This design was run with modified .lib files in place of the original ASAP7 PDK's. Gate delays, capacitances and power were changed (see the excerpt below), so these are not the results of the original ASAP7. The PDK's .lef, .gds and wire RC files are unchanged.

--- config.mk ---
export PLATFORM = asap7
export DESIGN_NAME = nibble_serial_alu
export DESIGN_NICKNAME = d
export VERILOG_FILES = /design/src/rtl/nibble_serial_alu_pkg.sv /design/src/rtl/nibble_serial_alu_addsub_slice4.sv /design/src/rtl/nibble_serial_alu.sv
export SDC_FILE = /design/constraint.sdc
export NUM_CORES = 1
export LEC_CHECK = 0
export BUFFER_PORTS_ARGS = -buffer_cell BUFx2_ASAP7_75t_R
export CORE_ASPECT_RATIO = 0.9
export CORE_MARGIN = 1.5
export CORE_UTILIZATION = 50
export CORNER = TC
export CTS_CLUSTER_SIZE = 16
export DETAILED_ROUTE_END_ITERATION = 7
export PLACE_DENSITY = 0.72
export REMOVE_ABC_BUFFERS = 1
export SLEW_MARGIN = 10
export SYNTH_ARGS = -nofsm -noshare
export SYNTH_HDL_FRONTEND = slang
export SYNTH_SLANG_ARGS = --single-unit
export TC_NLDM_LIB_FILES = /design/modified/asap7sc7p5t_AO_RVT_TT_nldm_211120.lib /design/modified/asap7sc7p5t_INVBUF_RVT_TT_nldm_220122.lib /design/modified/asap7sc7p5t_OA_RVT_TT_nldm_211120.lib /design/modified/asap7sc7p5t_SIMPLE_RVT_TT_nldm_211120.lib /design/modified/asap7sc7p5t_SEQ_RVT_TT_nldm_220123.lib
--- constraint.sdc ---
# times in ps, capacitances in fF
create_clock -name Clock -period 1030 [get_ports Clock]
set_input_delay 103 -clock Clock [delete_from_list [all_inputs] [get_ports Clock]]
set_output_delay 103 -clock Clock [all_outputs]
set_load 1 [all_outputs]
--- src/rtl/nibble_serial_alu_pkg.sv ---
// Shared types and constants for the nibble-serial add/subtract unit.
package nibble_serial_alu_pkg;

  localparam int NIBBLE_W = 4;

  typedef enum logic [1:0] {
    IDLE = 2'd0,
    RUN  = 2'd1,
    DONE = 2'd2
  } alu_state_t;

endpackage

--- src/rtl/nibble_serial_alu_addsub_slice4.sv ---
// Combinational 4-bit add/subtract slice. It exposes the carry into bit 3
// so the top level can derive signed overflow on the last nibble.
module addsub_slice4 (
  input  logic [3:0] A,
  input  logic [3:0] B,
  input  logic       Cin,
  input  logic       Ctrl,
  output logic [3:0] S,
  output logic       C3,
  output logic       Co
);

  logic [3:0] b_x;
  logic [3:0] low;
  logic [1:0] high;

  always_comb begin
    b_x  = B ^ {4{Ctrl}};
    low  = {1'b0, A[2:0]} + {1'b0, b_x[2:0]} + {3'b000, Cin};
    high = {1'b0, A[3]} + {1'b0, b_x[3]} + {1'b0, low[3]};
    S    = {high[0], low[2:0]};
    C3   = low[3];
    Co   = high[1];
  end

endmodule

--- src/rtl/nibble_serial_alu.sv ---
// Nibble-serial A+B / A-B unit: one 4-bit slice reused over WIDTH/4 cycles,
// with flags and result registered together when the last nibble completes.
module nibble_serial_alu
  import nibble_serial_alu_pkg::*;
#(
  parameter int WIDTH = 16
) (
  input  logic             Clock,
  input  logic             Reset,
  input  logic             Start,
  input  logic             Ctrl,
  input  logic [WIDTH-1:0] A,
  input  logic [WIDTH-1:0] B,
  output logic             Busy,
  output logic             Done,
  output logic [WIDTH-1:0] S,
  output logic             Cout,
  output logic             V,
  output logic             Z
);

  localparam int N     = WIDTH / NIBBLE_W;
  localparam int IDX_W = (N > 1) ? $clog2(N) : 1;
  localparam logic [IDX_W-1:0] LAST_IDX = IDX_W'(N - 1);

  alu_state_t       state;
  logic [WIDTH-1:0] a_q;
  logic [WIDTH-1:0] b_q;
  logic             ctrl_q;
  logic             carry_q;
  logic [IDX_W-1:0] idx;
  logic [WIDTH-1:0] acc;

  logic [NIBBLE_W-1:0] sum_n;
  logic                c3;
  logic                co;
  logic [WIDTH-1:0]    res_next;

  addsub_slice4 u_slice (
    .A    (a_q[idx*NIBBLE_W +: NIBBLE_W]),
    .B    (b_q[idx*NIBBLE_W +: NIBBLE_W]),
    .Cin  (carry_q),
    .Ctrl (ctrl_q),
    .S    (sum_n),
    .C3   (c3),
    .Co   (co)
  );

  // Accumulator with the current nibble merged in; on the last RUN cycle
  // this is the complete result.
  always_comb begin
    res_next = acc;
    res_next[idx*NIBBLE_W +: NIBBLE_W] = sum_n;
  end

  always_ff @(posedge Clock or posedge Reset) begin
    if (Reset) begin
      state   <= IDLE;
      a_q     <= '0;
      b_q     <= '0;
      ctrl_q  <= 1'b0;
      carry_q <= 1'b0;
      idx     <= '0;
      acc     <= '0;
      Busy    <= 1'b0;
      Done    <= 1'b0;
      S       <= '0;
      Cout    <= 1'b0;
      V       <= 1'b0;
      Z       <= 1'b0;
    end else begin
      case (state)
        IDLE: begin
          Done <= 1'b0;
          if (Start) begin
            a_q     <= A;
            b_q     <= B;
            ctrl_q  <= Ctrl;
            carry_q <= Ctrl;
            idx     <= '0;
            acc     <= '0;
            Busy    <= 1'b1;
            state   <= RUN;
          end
        end
        RUN: begin
          carry_q <= co;
          acc     <= res_next;
          idx     <= idx + 1'b1;
          if (idx == LAST_IDX) begin
            S     <= res_next;
            Cout  <= co ^ ctrl_q;
            V     <= c3 ^ co;
            Z     <= (res_next == '0);
            Done  <= 1'b1;
            state <= DONE;
          end
        end
        DONE: begin
          Done  <= 1'b0;
          Busy  <= 1'b0;
          state <= IDLE;
        end
        default: begin
          Done  <= 1'b0;
          Busy  <= 1'b0;
          state <= IDLE;
        end
      endcase
    end
  end

endmodule

--- asap7_excerpts/config.mk ---
# Some lines of asap7/config.mk
# A value set with ?= is a default, which the design's own settings replace.
export DONT_USE_CELLS          = *x1p*_ASAP7* *xp*_ASAP7*
export DONT_USE_CELLS          += SDF* ICG*
export MIN_ROUTING_LAYER       ?= M2
export MIN_CLK_ROUTING_LAYER   ?= M4
export MAX_ROUTING_LAYER       ?= M7
--- asap7_excerpts/tech.lef ---
# Some lines of asap7/lef/asap7_tech_1x_201209.lef
LAYER M1
  TYPE ROUTING ;
  DIRECTION VERTICAL ;
  PITCH 0.036 ;
  WIDTH 0.018 ;
END M1
LAYER M2
  TYPE ROUTING ;
  DIRECTION HORIZONTAL ;
  WIDTH 0.018 ;
  PITCH 0.045 0.036 ;
END M2
LAYER M3
  TYPE ROUTING ;
  DIRECTION VERTICAL ;
  PITCH 0.036 ;
  WIDTH 0.018 ;
END M3
LAYER M4
  TYPE ROUTING ;
  DIRECTION HORIZONTAL ;
  PITCH 0.048 ;
  WIDTH 0.024 ;
END M4
LAYER M5
  TYPE ROUTING ;
  DIRECTION VERTICAL ;
  PITCH 0.048 ;
  WIDTH 0.024 ;
END M5
LAYER M6
  TYPE ROUTING ;
  DIRECTION HORIZONTAL ;
  PITCH 0.064 ;
  WIDTH 0.032 ;
END M6
LAYER M7
  TYPE ROUTING ;
  DIRECTION VERTICAL ;
  PITCH 0.064 ;
  WIDTH 0.032 ;
  TYPE ROUTING ;
  DIRECTION VERTICAL ;
END M7
# Some lines of asap7/lef/asap7sc7p5t_28_R_1x_220121a.lef
SITE asap7sc7p5t
  CLASS CORE ;
  SIZE 0.054 BY 0.270 ;
END asap7sc7p5t
--- asap7_excerpts/setRC.tcl ---
# Some lines of asap7/setRC.tcl
# Resistance in kohm and capacitance in fF, per um of wire. Final timing uses extracted values instead.
set_layer_rc -layer M2 -resistance 4.62311E-02 -capacitance 1.84542E-01
set_layer_rc -layer M3 -resistance 3.63251E-02 -capacitance 1.53955E-01
set_layer_rc -layer M4 -resistance 2.03083E-02 -capacitance 1.89434E-01
set_layer_rc -layer M5 -resistance 1.93005E-02 -capacitance 1.71593E-01
set_layer_rc -layer M6 -resistance 1.18619E-02 -capacitance 1.76146E-01
set_layer_rc -layer M7 -resistance 1.25311E-02 -capacitance 1.47030E-01
set_wire_rc -signal -resistance 3.23151E-02 -capacitance 1.73323E-01
set_wire_rc -clock -resistance 5.13971E-02 -capacitance 1.44549E-01
--- asap7_excerpts/modified/cells.lib ---
/* modified .lib: these are not the original PDK's values */
/* An excerpt, not the whole library; the values are the modified ones that the flow read. Cells:
   for some kinds of gate, the type with the most total area after synthesis (run 1). It also covers
   part of the worst setup path after layout (run 1). Delay tables are given for some arcs of that
   path, cut to the rows and columns near its slews and loads. Of an arc's conditions, only those
   that set its delay on the path are kept. The other tables are samples, cut to their first index
   points. All files have the units and conditions of the first. Everything else is left out. */
/* /design/modified/asap7sc7p5t_AO_RVT_TT_nldm_211120.lib (modified) */
library (asap7sc7p5t_AO_RVT_TT_nldm_211120) {
  delay_model : table_lookup;
  capacitive_load_unit (1,ff);
  leakage_power_unit : "1pW";
  time_unit : "1ps";
  voltage_unit : "1V";
  nom_voltage : 0.7;
  lu_table_template (delay_template_7x7_x1) {
    variable_1 : input_net_transition;
    variable_2 : total_output_net_capacitance;
  }
  cell (AO21x1_ASAP7_75t_R) {
    area : 0.08748;
    pin (Y) {
      direction : output;
      function : "(A1 * A2) + (B)";
      max_capacitance : 46.08;
      timing () {
        related_pin : "A2";
        timing_sense : positive_unate;
        timing_type : combinational;
        cell_rise (delay_template_7x7_x1) {
          index_1 ("40, 80, 160");
          index_2 ("0.72, 1.44, 2.88");
          values ( \
            "24.2247, 27.4592, 33.3986", \
            "29.5562, 32.8375, 38.7254", \
            "36.5392, 39.9319, 45.8641" \
          );
        }
      }
    }
    pin (A1) {
      direction : input;
      capacitance : 0.572706;
    }
    pin (A2) {
      direction : input;
      capacitance : 0.587121;
    }
    pin (B) {
      direction : input;
      capacitance : 0.587859;
    }
  }
  cell (AO32x1_ASAP7_75t_R) {
    area : 0.11664;
    leakage_power () {
      value : 127.274;
    }
    pin (Y) {
      direction : output;
      function : "(A1 * A2 * A3) + (B1 * B2)";
      max_capacitance : 46.08;
    }
    pin (A1) {
      direction : input;
      capacitance : 0.517471;
    }
    pin (A2) {
      direction : input;
      capacitance : 0.429378;
    }
    pin (A3) {
      direction : input;
      capacitance : 0.479287;
    }
    pin (B1) {
      direction : input;
      capacitance : 0.456343;
    }
    pin (B2) {
      direction : input;
      capacitance : 0.413167;
    }
  }
}
/* /design/modified/asap7sc7p5t_INVBUF_RVT_TT_nldm_220122.lib (modified) */
library (asap7sc7p5t_INVBUF_RVT_TT_nldm_211120) {
  lu_table_template (delay_template_7x7_x1) {
    variable_1 : input_net_transition;
    variable_2 : total_output_net_capacitance;
  }
  cell (BUFx2_ASAP7_75t_R) {
    area : 0.0729;
    leakage_power () {
      value : 118.691;
    }
    pin (Y) {
      direction : output;
      function : "A";
      max_capacitance : 92.16;
      timing () {
        related_pin : "A";
        timing_sense : positive_unate;
        timing_type : combinational;
        cell_rise (delay_template_7x7_x1) {
          index_1 ("5, 10");
          index_2 ("1.44, 2.88, 5.76");
          values ( \
            "29.3079, 35.0459, 45.386", \
            "32.3843, 38.0018, 48.5313" \
          );
        }
      }
    }
    pin (A) {
      direction : input;
      capacitance : 0.400709;
    }
  }
  cell (INVx1_ASAP7_75t_R) {
    area : 0.04374;
    leakage_power () {
      value : 49.624;
    }
    pin (Y) {
      direction : output;
      function : "!A";
      max_capacitance : 46.08;
    }
    pin (A) {
      direction : input;
      capacitance : 0.526939;
    }
  }
  cell (INVx2_ASAP7_75t_R) {
    area : 0.05832;
    pin (Y) {
      direction : output;
      function : "!A";
      max_capacitance : 92.16;
      timing () {
        related_pin : "A";
        timing_sense : negative_unate;
        timing_type : combinational;
        cell_fall (delay_template_7x7_x1) {
          index_1 ("160, 320");
          index_2 ("5.76, 11.52, 23.04");
          values ( \
            "73.7938, 106.738, 155.907", \
            "97.8964, 143.727, 211.016" \
          );
        }
      }
    }
    pin (A) {
      direction : input;
      capacitance : 1.01389;
    }
  }
}
/* /design/modified/asap7sc7p5t_OA_RVT_TT_nldm_211120.lib (modified) */
library (asap7sc7p5t_OA_RVT_TT_nldm_211120) {
  lu_table_template (delay_template_7x7_x1) {
    variable_1 : input_net_transition;
    variable_2 : total_output_net_capacitance;
  }
  power_lut_template (power_template_7x7_x1) {
    variable_1 : input_transition_time;
    variable_2 : total_output_net_capacitance;
  }
  cell (OA21x2_ASAP7_75t_R) {
    area : 0.10206;
    leakage_power () {
      value : 190.27;
    }
    pin (Y) {
      direction : output;
      function : "(A1 * B) + (A2 * B)";
      max_capacitance : 92.16;
      internal_power () {
        related_pin : "B";
        when : "(!A1 * A2)";
        rise_power (power_template_7x7_x1) {
          index_1 ("5, 10, 20");
          index_2 ("1.44, 2.88");
          values ( \
            "0.236852, 0.248298", \
            "0.231803, 0.242903", \
            "0.226096, 0.231236" \
          );
        }
      }
    }
    pin (A1) {
      direction : input;
      capacitance : 0.471481;
    }
    pin (A2) {
      direction : input;
      capacitance : 0.497157;
    }
    pin (B) {
      direction : input;
      capacitance : 0.486756;
    }
  }
  cell (OAI21x1_ASAP7_75t_R) {
    area : 0.11664;
    pin (Y) {
      direction : output;
      function : "(!A1 * !A2) + (!B)";
      max_capacitance : 46.08;
      timing () {
        related_pin : "A1";
        timing_sense : negative_unate;
        timing_type : combinational;
        cell_rise (delay_template_7x7_x1) {
          index_1 ("160, 320");
          index_2 ("0.72, 1.44, 2.88");
          values ( \
            "60.5435, 73.0314, 94.5152", \
            "82.7251, 98.7455, 126.563" \
          );
        }
      }
    }
    pin (A1) {
      direction : input;
      capacitance : 0.94554;
    }
    pin (A2) {
      direction : input;
      capacitance : 0.809622;
    }
    pin (B) {
      direction : input;
      capacitance : 1.06309;
    }
  }
}
/* /design/modified/asap7sc7p5t_SIMPLE_RVT_TT_nldm_211120.lib (modified) */
library (asap7sc7p5t_SIMPLE_RVT_TT_nldm_211120) {
  lu_table_template (delay_template_7x7_x1) {
    variable_1 : input_net_transition;
    variable_2 : total_output_net_capacitance;
  }
  power_lut_template (power_template_7x7_x1) {
    variable_1 : input_transition_time;
    variable_2 : total_output_net_capacitance;
  }
  cell (AND2x2_ASAP7_75t_R) {
    area : 0.08748;
    leakage_power () {
      value : 209.7;
    }
    pin (Y) {
      direction : output;
      function : "(A * B)";
      max_capacitance : 92.16;
    }
    pin (A) {
      direction : input;
      capacitance : 0.405994;
    }
    pin (B) {
      direction : input;
      capacitance : 0.44211;
    }
  }
  cell (AND4x1_ASAP7_75t_R) {
    area : 0.10206;
    pin (Y) {
      direction : output;
      function : "(A * B * C * D)";
      max_capacitance : 46.08;
      timing () {
        related_pin : "B";
        timing_sense : positive_unate;
        timing_type : combinational;
        cell_rise (delay_template_7x7_x1) {
          index_1 ("80, 160, 320");
          index_2 ("0.72, 1.44, 2.88");
          values ( \
            "44.9841, 49.5772, 57.3095", \
            "54.7431, 59.5132, 67.2868", \
            "69.0016, 74.3548, 82.4361" \
          );
        }
      }
    }
    pin (A) {
      direction : input;
      capacitance : 0.499481;
    }
    pin (B) {
      direction : input;
      capacitance : 0.464118;
    }
    pin (C) {
      direction : input;
      capacitance : 0.461415;
    }
    pin (D) {
      direction : input;
      capacitance : 0.476934;
    }
  }
  cell (FAx1_ASAP7_75t_R) {
    area : 0.20412;
    leakage_power () {
      value : 227.042;
    }
    pin (CON) {
      direction : output;
      function : "(!A * !B) + (!A * !CI) + (!B * !CI)";
      max_capacitance : 46.08;
    }
    pin (SN) {
      direction : output;
      function : "(A * B * !CI) + (A * !B * CI) + (!A * B * CI) + (!A * !B * !CI)";
      max_capacitance : 46.08;
      timing () {
        related_pin : "A";
        timing_sense : positive_unate;
        timing_type : combinational;
        when : "(!B * CI)";
        cell_rise (delay_template_7x7_x1) {
          index_1 ("20, 40");
          index_2 ("1.44, 2.88, 5.76, 11.52");
          values ( \
            "74.4744, 111.392, 184.772, 330.879", \
            "80.7005, 117.779, 191.624, 338.031" \
          );
        }
      }
    }
    pin (A) {
      direction : input;
      capacitance : 1.29714;
    }
    pin (B) {
      direction : input;
      capacitance : 1.41766;
    }
    pin (CI) {
      direction : input;
      capacitance : 1.06107;
    }
  }
  cell (NAND2x1_ASAP7_75t_R) {
    area : 0.08748;
    leakage_power () {
      value : 124.993;
    }
    pin (Y) {
      direction : output;
      function : "(!A) + (!B)";
      max_capacitance : 46.08;
      timing () {
        related_pin : "A";
        timing_sense : negative_unate;
        timing_type : combinational;
        cell_rise (delay_template_7x7_x1) {
          index_1 ("5, 10, 20");
          index_2 ("0.72, 1.44, 2.88");
          values ( \
            "12.245, 15.7427, 22.5649", \
            "14.2691, 17.8817, 24.6811", \
            "18.5858, 22.1303, 29.014" \
          );
        }
      }
      internal_power () {
        related_pin : "B";
        rise_power (power_template_7x7_x1) {
          index_1 ("5, 10");
          index_2 ("0.72, 1.44, 2.88");
          values ( \
            "0.211346, 0.219753, 0.226562", \
            "0.203031, 0.209618, 0.217237" \
          );
        }
      }
    }
    pin (A) {
      direction : input;
      capacitance : 0.901067;
    }
    pin (B) {
      direction : input;
      capacitance : 0.901201;
    }
  }
  cell (NOR2x1_ASAP7_75t_R) {
    area : 0.08748;
    leakage_power () {
      value : 112.426;
    }
    pin (Y) {
      direction : output;
      function : "(!A * !B)";
      max_capacitance : 46.08;
      timing () {
        related_pin : "A";
        timing_sense : negative_unate;
        timing_type : combinational;
        cell_rise (delay_template_7x7_x1) {
          index_1 ("5, 10");
          index_2 ("0.72, 1.44, 2.88");
          values ( \
            "9.97086, 12.985, 18.923", \
            "11.5862, 14.6242, 20.593" \
          );
        }
      }
    }
    pin (A) {
      direction : input;
      capacitance : 0.881197;
    }
    pin (B) {
      direction : input;
      capacitance : 0.895118;
    }
  }
  cell (OR2x2_ASAP7_75t_R) {
    area : 0.08748;
    leakage_power () {
      value : 228.283;
    }
    pin (Y) {
      direction : output;
      function : "(A) + (B)";
      max_capacitance : 92.16;
      timing () {
        related_pin : "A";
        timing_sense : positive_unate;
        timing_type : combinational;
        cell_rise (delay_template_7x7_x1) {
          index_1 ("5, 10, 20");
          index_2 ("1.44, 2.88");
          values ( \
            "26.9137, 31.8213", \
            "29.48, 34.4107", \
            "34.3783, 39.2453" \
          );
        }
      }
    }
    pin (A) {
      direction : input;
      capacitance : 0.364836;
    }
    pin (B) {
      direction : input;
      capacitance : 0.37495;
    }
  }
  cell (TIEHIx1_ASAP7_75t_R) {
    area : 0.04374;
    leakage_power () {
      value : 0.973285;
    }
    pin (H) {
      direction : output;
      function : "1";
    }
  }
  cell (XNOR2x1_ASAP7_75t_R) {
    area : 0.17496;
    leakage_power () {
      value : 309.023;
    }
    pin (Y) {
      direction : output;
      function : "(A * B) + (!A * !B)";
      max_capacitance : 46.08;
    }
    pin (A) {
      direction : input;
      capacitance : 1.47397;
    }
    pin (B) {
      direction : input;
      capacitance : 1.47086;
    }
  }
  cell (XOR2x2_ASAP7_75t_R) {
    area : 0.16038;
    pin (Y) {
      direction : output;
      function : "(A * !B) + (!A * B)";
      max_capacitance : 92.16;
      timing () {
        related_pin : "B";
        timing_sense : negative_unate;
        timing_type : combinational;
        when : "A";
        cell_fall (delay_template_7x7_x1) {
          index_1 ("10, 20");
          index_2 ("1.44, 2.88, 5.76");
          values ( \
            "46.8958, 51.9558, 60.6928", \
            "50.5384, 55.5927, 64.3398" \
          );
        }
      }
    }
    pin (A) {
      direction : input;
      capacitance : 0.893212;
    }
    pin (B) {
      direction : input;
      capacitance : 0.94287;
    }
  }
}
/* /design/modified/asap7sc7p5t_SEQ_RVT_TT_nldm_220123.lib (modified) */
library (asap7sc7p5t_SEQ_RVT_TT_nldm_220123) {
  lu_table_template (delay_template_7x7) {
    variable_1 : input_net_transition;
    variable_2 : total_output_net_capacitance;
  }
  power_lut_template (passive_power_template_7x1) {
    variable_1 : input_transition_time;
  }
  cell (DFFASRHQNx1_ASAP7_75t_R) {
    area : 0.37908;
    leakage_power () {
      value : 476.116;
    }
    pin (QN) {
      direction : output;
      function : "IQN";
      max_capacitance : 46.08;
      timing () {
        related_pin : "CLK";
        timing_sense : non_unate;
        timing_type : rising_edge;
        cell_rise (delay_template_7x7) {
          index_1 ("10, 20, 40, 80");
          index_2 ("11.52, 23.04");
          values ( \
            "111.424, 160.187", \
            "115.006, 163.604", \
            "120.893, 169.657", \
            "129.288, 178.021" \
          );
        }
      }
    }
    pin (CLK) {
      direction : input;
      capacitance : 0.384206;
      internal_power () {
        when : "(!D * !RESETN * !SETN * !QN)";
        rise_power (passive_power_template_7x1) {
          index_1 ("5, 10, 20");
          values ( \
            "0.429893, 0.425214, 0.417357" \
          );
        }
      }
    }
    pin (D) {
      direction : input;
      capacitance : 0.466194;
    }
    pin (RESETN) {
      direction : input;
      capacitance : 0.614026;
    }
    pin (SETN) {
      direction : input;
      capacitance : 0.895944;
    }
    ff (IQN,IQNN) {
      clear : "!SETN";
      clocked_on : "CLK";
      next_state : "!D";
      preset : "!RESETN";
    }
  }
}
Results with the modified .lib:
Word level (Yosys, flattened, before mapping):

Cells that the tools add are included.

* $add $sub $neg: 6
* equal/unequal tests: 4
* shifts and indexed selects: 4
* multiplexer cells: 14
* bitwise operators: 4
* reduce and logical (&&, ||, !) cells: 8

Operators by type and width (count)
* negator 4 -> 34 bit: 1
* variable shift 4 x 34 -> 16 bit (first input constant): 1
* variable part select 4 x 34 -> 16 bit: 1
* case mux 16 bit (2 select lines): 1
* variable part select 16 x 5 -> 4 bit: 2
* bitwise mux 16 bit: 1
* logical NOT 16 bit: 1
* 2-to-1 mux 16 bit: 1
* AND reduction 2 bit: 5
* case mux 2 bit (2 select lines): 2
* 2-to-1 mux 2 bit: 3
* adder 3 x 3 -> 4 bit: 1
* adder 4 x 1 -> 4 bit: 1
* 2-to-1 mux 1 bit: 4
* inequality test 2 bit (second input constant): 2
* case mux 1 bit (2 select lines): 2
* bitwise XOR 4 bit: 1
* adder 1 x 1 -> 2 bit: 1
* adder 2 x 1 -> 2 bit: 1
* adder 2 x 1 -> 2 bit (second input constant): 1
* equality test 2 x 1 -> 1 bit (second input constant): 1
* equality test 2 bit (second input constant): 1
* logical NOT 2 bit: 1
* nonzero test 2 bit: 1
* other kinds (2): 3

* register bits: 75
* input port bits: 36
* output and inout bits: 21
* logic and storage cells: 53

Longest topological paths before layout:

Gate-level depths: netlist (run 1).

* depth after elaboration: 8
* gate-level depth with buffers: 16
* mapped depth without buffers: 12

Modules after synthesis:

A second synthesis (run 1) with hierarchy kept.

* cells, all modules: 398
* area total of the unflattened synthesis: 57.883 um2

By module, submodules not included
* nibble_serial_alu: instances 1, cells each 370, area each 54.762 um2, seq. area each 28.431 um2
* addsub_slice4: instances 1, cells each 28, area each 3.120 um2, seq. area each 0.000 um2

Least setup slack after synthesis (run 1):

OpenSTA, ideal clock, no wires.

* kind: register to register
* start: register idx[0]
* end: register Z
* data arrival time: 746.6 ps
* setup slack: 274.3 ps
* stages on the path, launching flop included: 17
* buffers on the path: 4
* period minus slack after synthesis: 755.7 ps
* path through: DFFASRHQNx1 BUFx3 BUFx3 BUFx2 NAND2x1 OA211x2 AO21x1 XOR2x2 FAx1 MAJx2 MAJx3 FAx1 BUFx2 AO21x1 AO32x1 AND5x1 AO22x1

* cells in the longest elaborated chain, start to end: 8

RTL lines
* start, declared: RTL line nibble_serial_alu.sv:31 `logic [IDX_W-1:0] idx;`
* start signal, assigned: RTL line nibble_serial_alu.sv:89 `idx <= idx + 1'b1;`
* variable part select 16 x 5 -> 4 bit: RTL line nibble_serial_alu.sv:41 `.B (b_q[idx*NIBBLE_W +: NIBBLE_W]),`
* bitwise XOR 4 bit: RTL line nibble_serial_alu_addsub_slice4.sv:18 `b_x = B ^ {4{Ctrl}};`
* adder 3 x 3 -> 4 bit: RTL line nibble_serial_alu_addsub_slice4.sv:19 `low = {1'b0, A[2:0]} + {1'b0, b_x[2:0]} + {3'b000, Cin};`
* adder 4 x 1 -> 4 bit: RTL line nibble_serial_alu_addsub_slice4.sv:19
* adder 2 x 1 -> 2 bit: RTL line nibble_serial_alu_addsub_slice4.sv:20 `high = {1'b0, A[3]} + {1'b0, b_x[3]} + {1'b0, low[3]};`
* variable part select 4 x 34 -> 16 bit: RTL line nibble_serial_alu.sv:53 `res_next[idx*NIBBLE_W +: NIBBLE_W] = sum_n;`
* bitwise mux 16 bit: RTL line nibble_serial_alu.sv:53
* logical NOT 16 bit: RTL line nibble_serial_alu.sv:94 `Z <= (res_next == '0);`
* end signal, assigned: RTL line nibble_serial_alu.sv:94
* end, declared: RTL line nibble_serial_alu.sv:19 `output logic Z`

Several ways; a longest one is shown, not always the timed one.
A chain may end at the register's enable or synchronous reset.

Worst setup path after layout (run 1):

Ends and elaborated chain as after synthesis.

Use of the excerpt's cells after synthesis (run 1):

Cells by type
* DFFASRHQNx1: count 73, total area 27.673 um2
* OA21x2: count 57, total area 5.817 um2
* NAND2x1: count 61, total area 5.336 um2
* INVx1: count 43, total area 1.881 um2
* AO32x1: count 13, total area 1.516 um2
* BUFx2: count 19, total area 1.385 um2
* AO21x1: count 13, total area 1.137 um2
* OAI21x1: count 9, total area 1.050 um2
* AND2x2: count 10, total area 0.875 um2
* OR2x2: count 8, total area 0.700 um2
* FAx1: count 3, total area 0.612 um2
* XNOR2x1: count 3, total area 0.525 um2
* AND4x1: count 2, total area 0.204 um2
* XOR2x2: count 1, total area 0.160 um2
* INVx2: count 2, total area 0.117 um2
* NOR2x1: count 1, total area 0.087 um2
* TIEHIx1: count 1, total area 0.044 um2
* other types (15): count 44, total area 5.395 um2
* all cells: count 363, total area 54.515 um2

Slew, load and delay along the final worst setup path (run 1):

With extracted wires. A load is pins plus wire; the timer also models wire resistance, so a delay can differ from the table's value at that load.

* kind: register to register
* clock arrival at the launching flip-flop: 106.9 ps

Arcs
* DFFASRHQNx1: arc CLK->QN, edges rise->rise, wire delay to the input 0.0 ps, input slew 35.2 ps, output load 22.67 fF, arc delay 162.0 ps
* INVx2: arc A->Y, edges rise->fall, wire delay to the input 7.8 ps, input slew 234.3 ps, output load 12.89 fF, arc delay 129.1 ps
* OAI21x1: arc A1->Y, edges fall->rise, wire delay to the input 4.0 ps, input slew 164.5 ps, output load 0.66 fF, arc delay 60.1 ps
* AO21x1: arc A2->Y, edges rise->rise, wire delay to the input 0.0 ps, input slew 68.6 ps, output load 1.28 fF, arc delay 30.5 ps
* XOR2x2: arc B->Y, edges rise->fall, wire delay to the input 0.1 ps, input slew 17.4 ps, output load 1.45 fF, arc delay 49.6 ps
* FAx1: arc B->CON, edges fall->rise, wire delay to the input 0.1 ps, input slew 23.0 ps, output load 1.66 fF, arc delay 48.6 ps
* MAJx2: arc A->Y, edges rise->rise, wire delay to the input 0.1 ps, input slew 72.9 ps, output load 0.86 fF, arc delay 53.8 ps
* MAJx3: arc C->Y, edges rise->rise, wire delay to the input 0.1 ps, input slew 17.3 ps, output load 2.89 fF, arc delay 45.4 ps
* FAx1: arc A->SN, edges rise->rise, wire delay to the input 0.2 ps, input slew 24.3 ps, output load 3.55 fF, arc delay 129.3 ps
* AND4x1: arc B->Y, edges rise->rise, wire delay to the input 0.5 ps, input slew 158.9 ps, output load 0.73 fF, arc delay 54.7 ps
* AND5x1: arc E->Y, edges rise->rise, wire delay to the input 0.1 ps, input slew 18.7 ps, output load 0.56 fF, arc delay 44.7 ps
* AO22x1: arc B2->Y, edges rise->rise, wire delay to the input 0.1 ps, input slew 16.2 ps, output load 0.56 fF, arc delay 22.2 ps

* data arrival time: 949.8 ps
* required time: 1118.6 ps
* setup slack: 168.8 ps

Results with the modified .lib:
==> results of run 1 <==
## logic make-up after synthesis
logic type               count (synthesis)  synth area share (%)
flip-flops                              73                  50.8
XOR/XNOR                                 7                  2.14
buffers and inverters                   70                  7.41
AO/OA/AOI/OAI                          115                  22.8
AND/OR/NAND/NOR                         92                  15.1
adder cells (fa/ha/maj)                  5                  1.63
other                                    1                0.0802
## worst paths after layout
kind	from	end	slack, ps	cells after the start
worst max-delay path	idx[0]	Z	169	11
worst min-delay path	A[0]	a_q[0]	37	2
worst max register to register	idx[0]	Z	169	11
worst min register to register	S[10]	S[10]	60	1
max in group asynchronous	Reset	b_q[6]	906	3
min in group asynchronous	Reset	S[1]	58	3
## synthesized netlist by cell type (3+ instances only)
master | count | area [um^2]
NAND2x1 | 61 | 5.34
DFFASRHQNx1 | 73 | 27.7
OA21x2 | 57 | 5.82
OR3x1 | 5 | 0.437
AND2x2 | 10 | 0.875
AO22x1 | 4 | 0.525
OAI21x1 | 9 | 1.05
XNOR2x2 | 3 | 0.481
XNOR2x1 | 3 | 0.525
AOI21x1 | 4 | 0.467
AO21x1 | 13 | 1.14
OA211x2 | 7 | 0.816
BUFx3 | 3 | 0.262
OR2x2 | 8 | 0.700
AO32x1 | 13 | 1.52
INVx1 | 43 | 1.88
OAI22x1 | 7 | 1.02
FAx1 | 3 | 0.612
BUFx2 | 19 | 1.39
## registers in the layout, indices dropped and copies added, names as in the netlist
signal   flops
idx          2
b_q         16
carry_q      1
ctrl_q       1
acc         14
Z            1
a_q         16
S           16
state        2
V            1
Done         1
Cout         1
Busy         1
## stage by stage
stage                     util, %  hold WS [ps]  cell area (um^2)  instances
final                        59.7          36.8              63.6        556
after global routing         59.7          30.6              63.6        556
after CTS                    59.7          36.4              63.6        556
after detailed placement     58.4          62.1              62.2        541
after global placement       58.4          60.7              62.2        541
after floorplan                 -          57.6              55.7        411
## metal layers
metal	GRT usage (%)	vias up
M1	-	1349
M2	15.8	1967
M3	12.4	201
M4	2.14	40
M5	2.33	0
M6	0	0
M7	0	-
## final cells by class
type	count	area, um^2	share of cell area (%)
Clock inverter	5	0.379	0.596
Tap cell	72	2.10	3.30
Clock buffer	10	1.04	1.63
Sequential cell	73	27.7	43.5
Tie cell	73	3.19	5.02
Inverter	46	2.13	3.34
Multi-Input combinational cell	219	22.8	35.8
Timing Repair Buffer	58	4.37	6.87
==> results.md, run 1 <==
- Crit-path max FO: 33
- Crit path capture type: register
- CTS buffer count: 9
- Die area: 181 um^2
- CP arrival: 950 ps
- Die Ht: 12.9 um
- Post-CTS Hold Buffers: 0
- Worst Setup Slack, final: approximately 170 ps
- Main synth FF type: DFFASRHQNx1
- CTS Root Cell: BUFx4
- Hold Path Class: in2reg
- Post-CTS Setup Bufs: 0
- DRT M2 WL: 378 um
- Die Wd: approximately 14 um
- RSZ-0062 raised after global routing: no
- First-pass GRT wire length: about 1600 um
- DR DRC count: 0
- Crit share post-route: 83.6%
- Share of cells above drive strength 1: around a third
- Max_cap viols: 0
- Fmax: 1.16 GHz
- Ys async rst share: 100%
- Mapped Area: 54.5 um^2
- Final wirelength: around 960 um
- Crit path buf inv count: 1
- Max Slew Vio Count: 0
- GRT Total Usage: 6.61%
- Clock sink count: 73
- Worst setup SP type: register
- Outcome: finished, final reports clean
- Worst-path clk slew: approximately 39 ps
- Vias per cell: 6.40
- Via count: 3557
- Critical Setup Path Class: reg2reg
- Cell count after synthesis: 363
- Critical path's slowest cell: DFFASRHQNx1
- Area Overhead vs Synth: 16.7%
- Fin Setup TNS: 0 ps
- Initial DRT Pass Iterations: 4
- CP Cell Sequence: INVx2 > OAI21x1 > AO21x1 > XOR2x2 > FAx1 > MAJx2 > MAJx3 > FAx1 > AND4x1 > AND5x1 > AO22x1
- Ports: between 50 and 60
- Routability cong.: 0.560
- Nets: 519
- Max-slew headroom: 26.5%
- FF+latch count, synth: 73
- CP dominant cell by count: FAx1
- Routed Antenna Nets: 0
- Vias in the first global route: 3275
- Post-Place Setup Slack: 189 ps
- Starting Density: a little over 50%
- Later-pin clock latency in the skew report: about 110 ps
- Distinct cells, synth: 32
- CTS tree: built
- Largest net degree at the start of global routing: 74
- Post_cts resized: 0
- Clock buffer depth: 2
- Top Metal Used: M5
- Fin crit period: about 860 ps
- Dpl hpwl: 694 um
- Sequential area share after synthesis: 50.8%
- CORE AREA: 107 um^2
- Largest stage delay on the critical path: 162 ps
- Least-Margin Pin Slew: ~240 ps
- Remaining global-route overflow: 0
- Final setup violation count: 0
- Most frequent cells in the layout: DFFASRHQNx1, TIEHIx1, NAND2x1
- Port Buffer Count: 56
- Post-DR wirelength/cell: around 1.7 um
- Row count: 36
- Routed wl M3: 460 um
- CP top delay family: adder cells
- Post-route clock skew: 8.34 ps
- M4 wire len: 79 um
- H-tree depth: 3
- Number of antenna diodes: 0
- Post-synthesis average cell area: ~0.15 um^2
- Final hold vios: 0
- DRT iter0 DRCs: about 140
- Critical Path RT: between 1000 and 1500 ps
- Fill count: 567
- Yosys warnings: 1
Power of run 1 is left out: the tool's default activity adds up to more than one toggle a clock period on the data nets, which glitch-free logic cannot reach.
==> inputs of run 2 (changes only) <==
==> constraint.sdc (replaced) <==
# times in ps, capacitances in fF
create_clock -name Clock -period 880 [get_ports Clock]
set_input_delay 88 -clock Clock [delete_from_list [all_inputs] [get_ports Clock]]
set_output_delay 88 -clock Clock [all_outputs]
set_load 1 [all_outputs]
Results with the modified .lib:
==> results.md, run 2 (synthesis gave the netlist of run 1 again) <==
- Clock sink count: 73 (unchanged)
- CTS tree: built (unchanged)
- Critical Setup Path Class: reg2reg (unchanged)
- Crit-path max FO: 18 (was 33)
- Post-CTS Hold Buffers: 0 (unchanged)
- Fin Setup TNS: 0 ps (unchanged)
- Remaining global-route overflow: 0 (unchanged)
- Critical path's slowest cell: DFFASRHQNx1 (unchanged)
- Reg2Reg Depth: 11 (unchanged)
- Hold Path Sink: a_q[6] (was a_q[0])
- R2r setup slk: 81 ps (was 169 ps)
- Max_cap viols: 0 (unchanged)
- DR DRC count: 0 (unchanged)
- GRT Total Usage: 6.87% (was 6.61%)
- RSZ-0062 raised after global routing: no (unchanged)
- Post-DR wirelength/cell: 1.73 um (was 1.72 um)
- Worst setup SP type: register (unchanged)
- Vias per cell: 6.41 (was 6.40)
- Nets: 520 (was 519)
- Die Wd: 14.0 um (unchanged)
- Port Buffer Count: 56 (unchanged)
- CP arrival: 889 ps (was 950 ps)
- Critical Path RT: 970 ps (was 1119 ps)
- CP dominant cell by count: FAx1 (unchanged)
- Max-slew headroom: 30.8% (was 26.5%)
- Final setup violation count: 0 (unchanged)
- Fill count: 566 (was 567)
- Final wirelength: 963 um (was 955 um)
- Reg2reg start: idx[1] (was idx[0])
- Routability cong.: 0.601 (was 0.560)
- Worst-path clk slew: 38 ps (was 39 ps)
- Area Overhead vs Synth: 16.9% (was 16.7%)
- Most frequent cells in the layout: DFFASRHQNx1, TIEHIx1, NAND2x1 (unchanged)
- Starting Density: 51.2% (unchanged)
- Worst r2r dst: Z (unchanged)
- Largest net degree at the start of global routing: 74 (unchanged)
- Die Ht: 12.9 um (unchanged)
- Dpl hpwl: 718 um (was 694 um)
- Crit path capture type: register (unchanged)
- Crit share post-route: 90.8% (was 83.6%)
- CP Cell Sequence: INVx5 > OA211x2 > AO21x1 > XOR2x2 > FAx1 > MAJx2 > MAJx3 > FAx1 > AND4x1 > AND5x1 > AO22x1 (was INVx2 > OAI21x1 > AO21x1 > XOR2x2 > FAx1 > MAJx2 > MAJx3 > FAx1 > AND4x1 > AND5x1 > AO22x1)
- Critical hold path startpoint: A[6] (was A[0])
- Final hold vios: 0 (unchanged)
- Post-CTS Setup Bufs: 0 (unchanged)
- Largest stage delay on the critical path: 133 ps (was 162 ps)
- CORE AREA: 107 um^2 (unchanged)
- Clock buffer depth: 2 (unchanged)
- Outcome: finished, final reports clean (unchanged)
- Fmax: 1.25 GHz (was 1.16 GHz)
- Post-route clock skew: 7.28 ps (was 8.34 ps)
- Later-pin clock latency in the skew report: 108 ps (was 110 ps)
- Via count: 3573 (was 3557)
- CTS Root Cell: BUFx4 (unchanged)
- H-tree depth: 3 (unchanged)
- Max Slew Vio Count: 0 (unchanged)
- Share of cells above drive strength 1: 34.4% (was 34.3%)
- CTS buffer count: 9 (unchanged)
- First-pass GRT wire length: 1650 um (was 1580 um)
- Post_cts resized: 0 (unchanged)
- Routed Antenna Nets: 0 (unchanged)
- Row count: 36 (unchanged)
- Fin crit period: 799 ps (was 861 ps)
- DRT iter0 DRCs: 92 (was 136)
- Hold Path Class: in2reg (unchanged)
- Number of antenna diodes: 0 (unchanged)
- Largest regs: S (16), a_q (16), b_q (16) (unchanged)
- Least-Margin Pin Slew: 221 ps (was 235 ps)
- Die area: 181 um^2 (unchanged)
- Ports: 57 (unchanged)
- Vias in the first global route: 3461 (was 3275)
- Worst Hold Depth: 2 (unchanged)
- Initial DRT Pass Iterations: 4 (unchanged)
run 2: worst max path at each step:
stage	slack, ps	end	startpoint	depth (start not counted)
after floorplan	116	Z	idx[0]	11
after global placement	109	Z	idx[1]	11
after detailed placement	88	Z	idx[1]	11
after CTS	85	Z	idx[1]	11
after global routing	54	acc[3]	idx[1]	10
final	81	Z	idx[1]	11
run 2: area by class of cell:
class	instances	area (um^2)	share of cell area [%]
repair buffers	59	4.52	7.09
multi-input cells	219	22.8	35.7
clock inverters	6	0.423	0.664
inverters	46	2.13	3.34
tie cells	73	3.19	5.01
flip-flops and latches	73	27.7	43.4
well taps	72	2.10	3.30
clock buffers	9	0.919	1.44
run 2: per-stage QoR:
stage	hold WS, ps	worst slack, ps	std cells	utilization [%]	instance area (um^2)
2_1_floorplan	57.6	116	411	-	55.7
3_3_place_gp	60.4	109	542	58.5	62.4
3_5_place_dp	60.2	88.3	542	58.5	62.4
4_1_cts	22.2	85.2	557	59.8	63.7
5_1_grt	16.5	54.3	557	59.8	63.7
6_report	23.6	81.1	557	59.8	63.7
run 2: worst max-delay path, delay by kind of cell (launching register included):
family / cells / cell delay [ps]
compound gates: 3 / 154
xor+xnor: 1 / 61
fa+ha+maj: 4 / 279
buf+inv: 1 / 55
flops: 1 / 133
simple gates: 2 / 99
run 2: layer usage:
metal	track usage, %	routed length (um)	up-vias
M1	-	-	1350
M2	16.1	379	1979
M3	12.9	456	208
M4	2.27	85	36
M5	2.58	41	0
M6	0	0	0
M7	0	0	-
Power of run 2 is left out for the same reason.
==> inputs of run 3 (changes only) <==
--- a/config.mk
+++ b/config.mk
@@ -5,6 +5,7 @@
 export SDC_FILE = /design/constraint.sdc
 export NUM_CORES = 1
 export LEC_CHECK = 0
+export ABC_AREA = 1
 export BUFFER_PORTS_ARGS = -buffer_cell BUFx2_ASAP7_75t_R
 export CORE_ASPECT_RATIO = 0.9
 export CORE_MARGIN = 1.5
@@ -14,7 +15,6 @@
 export DETAILED_ROUTE_END_ITERATION = 7
 export PLACE_DENSITY = 0.72
 export REMOVE_ABC_BUFFERS = 1
-export SLEW_MARGIN = 10
 export SYNTH_ARGS = -nofsm -noshare
 export SYNTH_HDL_FRONTEND = slang
 export SYNTH_SLANG_ARGS = --single-unit
Results with the modified .lib:
==> results.md, run 3 <==
- Max-slew headroom: 29.2% (was 30.8%)
- DRT iter0 DRCs: 98 (was 92)
- Critical path's slowest cell: FAx1 (was DFFASRHQNx1)
- Sw Ratio: 34.8%
- Leakage: 53.2 nW
- Port Buffer Count: 56 (unchanged)
- Part of the power in combinational logic: approximately 54%
- Cells after DPL: 604 (was 542)
- Distinct cells, synth: 35 (was 32)
- Most frequent cells in the layout: BUFx2, NOR2x1, DFFASRHQNx1, TIEHIx1, INVx1 (was DFFASRHQNx1, TIEHIx1, NAND2x1)
- Crit path capture type: register (unchanged)
- Share of cells above drive strength 1: 25.2% (was 34.4%)
- Die area: 192 um^2 (was 181 um^2)
- Clock share of power: about 8.6%
- Vias in the first global route: 3758 (was 3461)
- Hold WS: 26.6 ps (was 23.6 ps)
- FF+latch count, synth: 75 (was 73)
- Area Overhead vs Synth: 20.0% (was 16.9%)
- Crit-path max FO: 11 (was 18)
- Final non-filler cell total: 653 (was 557)
- NetSw: roughly 0.27 mW
- Via count: 3952 (was 3573)
- Cell count after synthesis: 416 (was 363)
- Post-CTS Hold Buffers: 32 (was 0)
- Fin Setup TNS: 0 ps (unchanged)
- Critical Path RT: 974 ps (was 970 ps)
- Fin crit period: 805 ps (was 799 ps)
- Worst-path clk slew: 36 ps (was 38 ps)
- CP Cell Sequence: INVx5 > NOR2x2 > INVx1 > OAI22x1 > AO221x2 > XOR2x2 > FAx1 > OR2x2 > NAND2x1 > AOI21x1 > FAx1 > INVx1 > AO21x1 > NOR2x1 > AND4x1 > NAND2x1 > NOR2x1 > AO31x2 (was INVx5 > OA211x2 > AO21x1 > XOR2x2 > FAx1 > MAJx2 > MAJx3 > FAx1 > AND4x1 > AND5x1 > AO22x1)
- Reg power frac: 37.1%
- CTS buffer count: 9 (unchanged)
- Critical Setup Path Class: reg2reg (unchanged)
- Initial DRT Pass Iterations: 4 (unchanged)
- Die Ht: 13.3 um (was 12.9 um)
- Int Power: 0.507 mW
- Starting Density: 51.7% (was 51.2%)
- Mapped Area: 58.8 um^2 (was 54.5 um^2)
- Outcome: finished, final reports clean (unchanged)
- Row count: 37 (was 36)
- Synth top cells by count: NOR2x1, DFFASRHQNx1, INVx1, AO21x1, BUFx2 (was DFFASRHQNx1, NAND2x1, OA21x2, INVx1, BUFx2)
- Post-synthesis average cell area: 0.141 um^2 (was 0.150 um^2)
- Remaining global-route overflow: 0 (unchanged)
- Largest stage delay on the critical path: 100 ps (was 133 ps)
- Final wirelength: 1060 um (was 963 um)
- Post-synth top area share: 48.3% (was 50.8%)
- Routed Antenna Nets: 0 (unchanged)
- Fill count: 607 (was 566)
- Max_cap viols: 0 (unchanged)
- Final hold vios: 0 (unchanged)
- Ys async rst share: 100% (unchanged)
- Post_cts resized: 0 (unchanged)
- Synth area leaders: DFFASRHQNx1, NOR2x1, AO21x1, INVx1, AO32x1 (was DFFASRHQNx1, OA21x2, NAND2x1, INVx1, AO32x1)
- Power Density: between 10000 and 15000 nW/um^2
- Crit share post-route: 91.5% (was 90.8%)
- Routability cong.: 0.547 (was 0.601)
- Clock sink count: 75 (was 73)
- Main synth FF type: DFFASRHQNx1 (unchanged)
- Later-pin clock latency in the skew report: 112 ps (was 108 ps)
- Ports: 57 (unchanged)
- GRT Total Usage: 7.00% (was 6.87%)
- Reg2Reg Depth: 18 (was 11)
- Post-DR wirelength/cell: 1.62 um (was 1.73 um)
- CTS Root Cell: BUFx4 (unchanged)
- CTS tree: built (unchanged)
- First-pass GRT wire length: 1760 um (was 1650 um)
- Most common cell after layout, fill and taps aside: BUFx2
- Post-route clock skew: 7.84 ps (was 7.28 ps)
- Worst Hold Depth: 3 (was 2)
- DR DRC count: 0 (unchanged)
- Footprint of the multi-input gates: 24.0 um^2 (was 22.8 um^2)
- Worst setup SP type: register (unchanged)
- Sequential area share after synthesis: 48.3% (was 50.8%)
- Yosys warnings: 1 (unchanged)
- Least-Margin Pin Slew: 227 ps (was 221 ps)
- Dpl hpwl: 754 um (was 718 um)
- Fmax: 1.24 GHz (was 1.25 GHz)
- Biggest area consumer among synthesized cells: DFFASRHQNx1 (unchanged)
- Number of antenna diodes: 0 (unchanged)
- Post-CTS Setup Bufs: 0 (unchanged)
- Nets: 613 (was 520)
- Most frequent cell after synthesis: NOR2x1 (was DFFASRHQNx1)
- CP arrival: 899 ps (was 889 ps)
- Hold Path Class: in2reg (unchanged)
- Maximum vdd drop: 3.05 mV
- RSZ-0062 raised after global routing: no (unchanged)
- Register area: 28.4 um^2 (was 27.7 um^2)
- Max Slew Vio Count: 0 (unchanged)
- Final setup violation count: 0 (unchanged)
- Largest net degree at the start of global routing: 76 (was 74)
- Clock buffer depth: 2 (unchanged)
- Vias per cell: 6.05 (was 6.41)
- CORE AREA: 114 um^2 (was 107 um^2)
- Die Wd: 14.4 um (was 14.0 um)
- H-tree depth: 3 (unchanged)
==> run 3: cell types whose count changed in the layout (fill, tap and decap cells not counted), moves of 32 or more <==
cell | before | now
NOR2x1 | 1 | 77
NAND2x1 | 61 | 10
AO21x1 | 13 | 69
OA21x2 | 57 | 3
BUFx2 | 56 | 90
INVx1 | 42 | 74
==> run 3: stage by stage <==
step                utilization (%)  instance area (um^2)  total power [mW]  setup slack [ps]
floorplan                         -                  59.5             0.648              59.6
global placement               58.6                  66.7             0.708               103
detailed placement             58.6                  66.7             0.713              78.1
CTS                            61.9                  70.5             0.779              71.1
global route                   62.0                  70.6             0.806              32.0
finish                         62.0                  70.6             0.777              74.6
==> run 3: cell families (layout without fill, tap and decap cells) <==
| logic type | Yosys count | in the layout | share of synthesized area (%) |
|---|---|---|---|
| xor+xnor | 4 | 4 | 1.12 |
| buf+inv | 103 | 192 | 10.7 |
| fa+ha+maj | 3 | 3 | 1.04 |
| simple gates | 112 | 112 | 17.8 |
| other cells | 1 | 75 | 0.0744 |
| compound gates | 118 | 118 | 20.9 |
| flops | 75 | 75 | 48.3 |
==> run 3: worst max-delay path, delay by kind of cell (launching register included) <==
family | cells | cell delay, ps
AO/OA/AOI/OAI | 5 | 167
flip-flops | 1 | 84
XOR/XNOR | 1 | 49
buffers and inverters | 3 | 148
AND/OR/NAND/NOR | 7 | 180
adder cells (fa/ha/maj) | 2 | 160
==> run 3: path summary, 6_finish.rpt <==
kind | from | endpoint | slack (ps)
worst max-delay path | idx[0] | Z | 75
worst min-delay path | Start | carry_q | 27
worst max register to register | idx[0] | Z | 75
worst min register to register | Z | Z | 73
max in group asynchronous | Reset | carry_q | 773
min in group asynchronous | Reset | b_q[15] | 41
==> run 3: layout make-up <==
class                      instances  share of cell area (%)
tie                               75                    4.65
tap                               74                    3.06
clock buffer                      12                    1.74
multi-input combinational        237                    34.1
sequential                        75                    40.3
clock inverter                     4                   0.413
inverter                          81                    5.37
timing repair buffer              95                    10.4
==> run 3: power by group through the flow <==
stage | Sequential [mW] | Combinational, mW | Clock [mW]
final | 0.288 | 0.422 | 0.0668
after global routing | 0.292 | 0.443 | 0.0708
after CTS | 0.289 | 0.422 | 0.0675
after detailed placement | 0.294 | 0.419 | 0
after global placement | 0.294 | 0.413 | 0
after floorplan | 0.294 | 0.354 | 0
==> run 3: layer usage <==
layer  track usage, %  routed length, um  vias up
M1                  -                  -     1560
M3               13.2                503      219
M5               2.78                 38        0
M6                  0                  0        0
M2               15.8                395     2138
M4               2.90                117       35
M7                  0                  0        -
No activity file was read; power rests on OpenSTA's default activity.
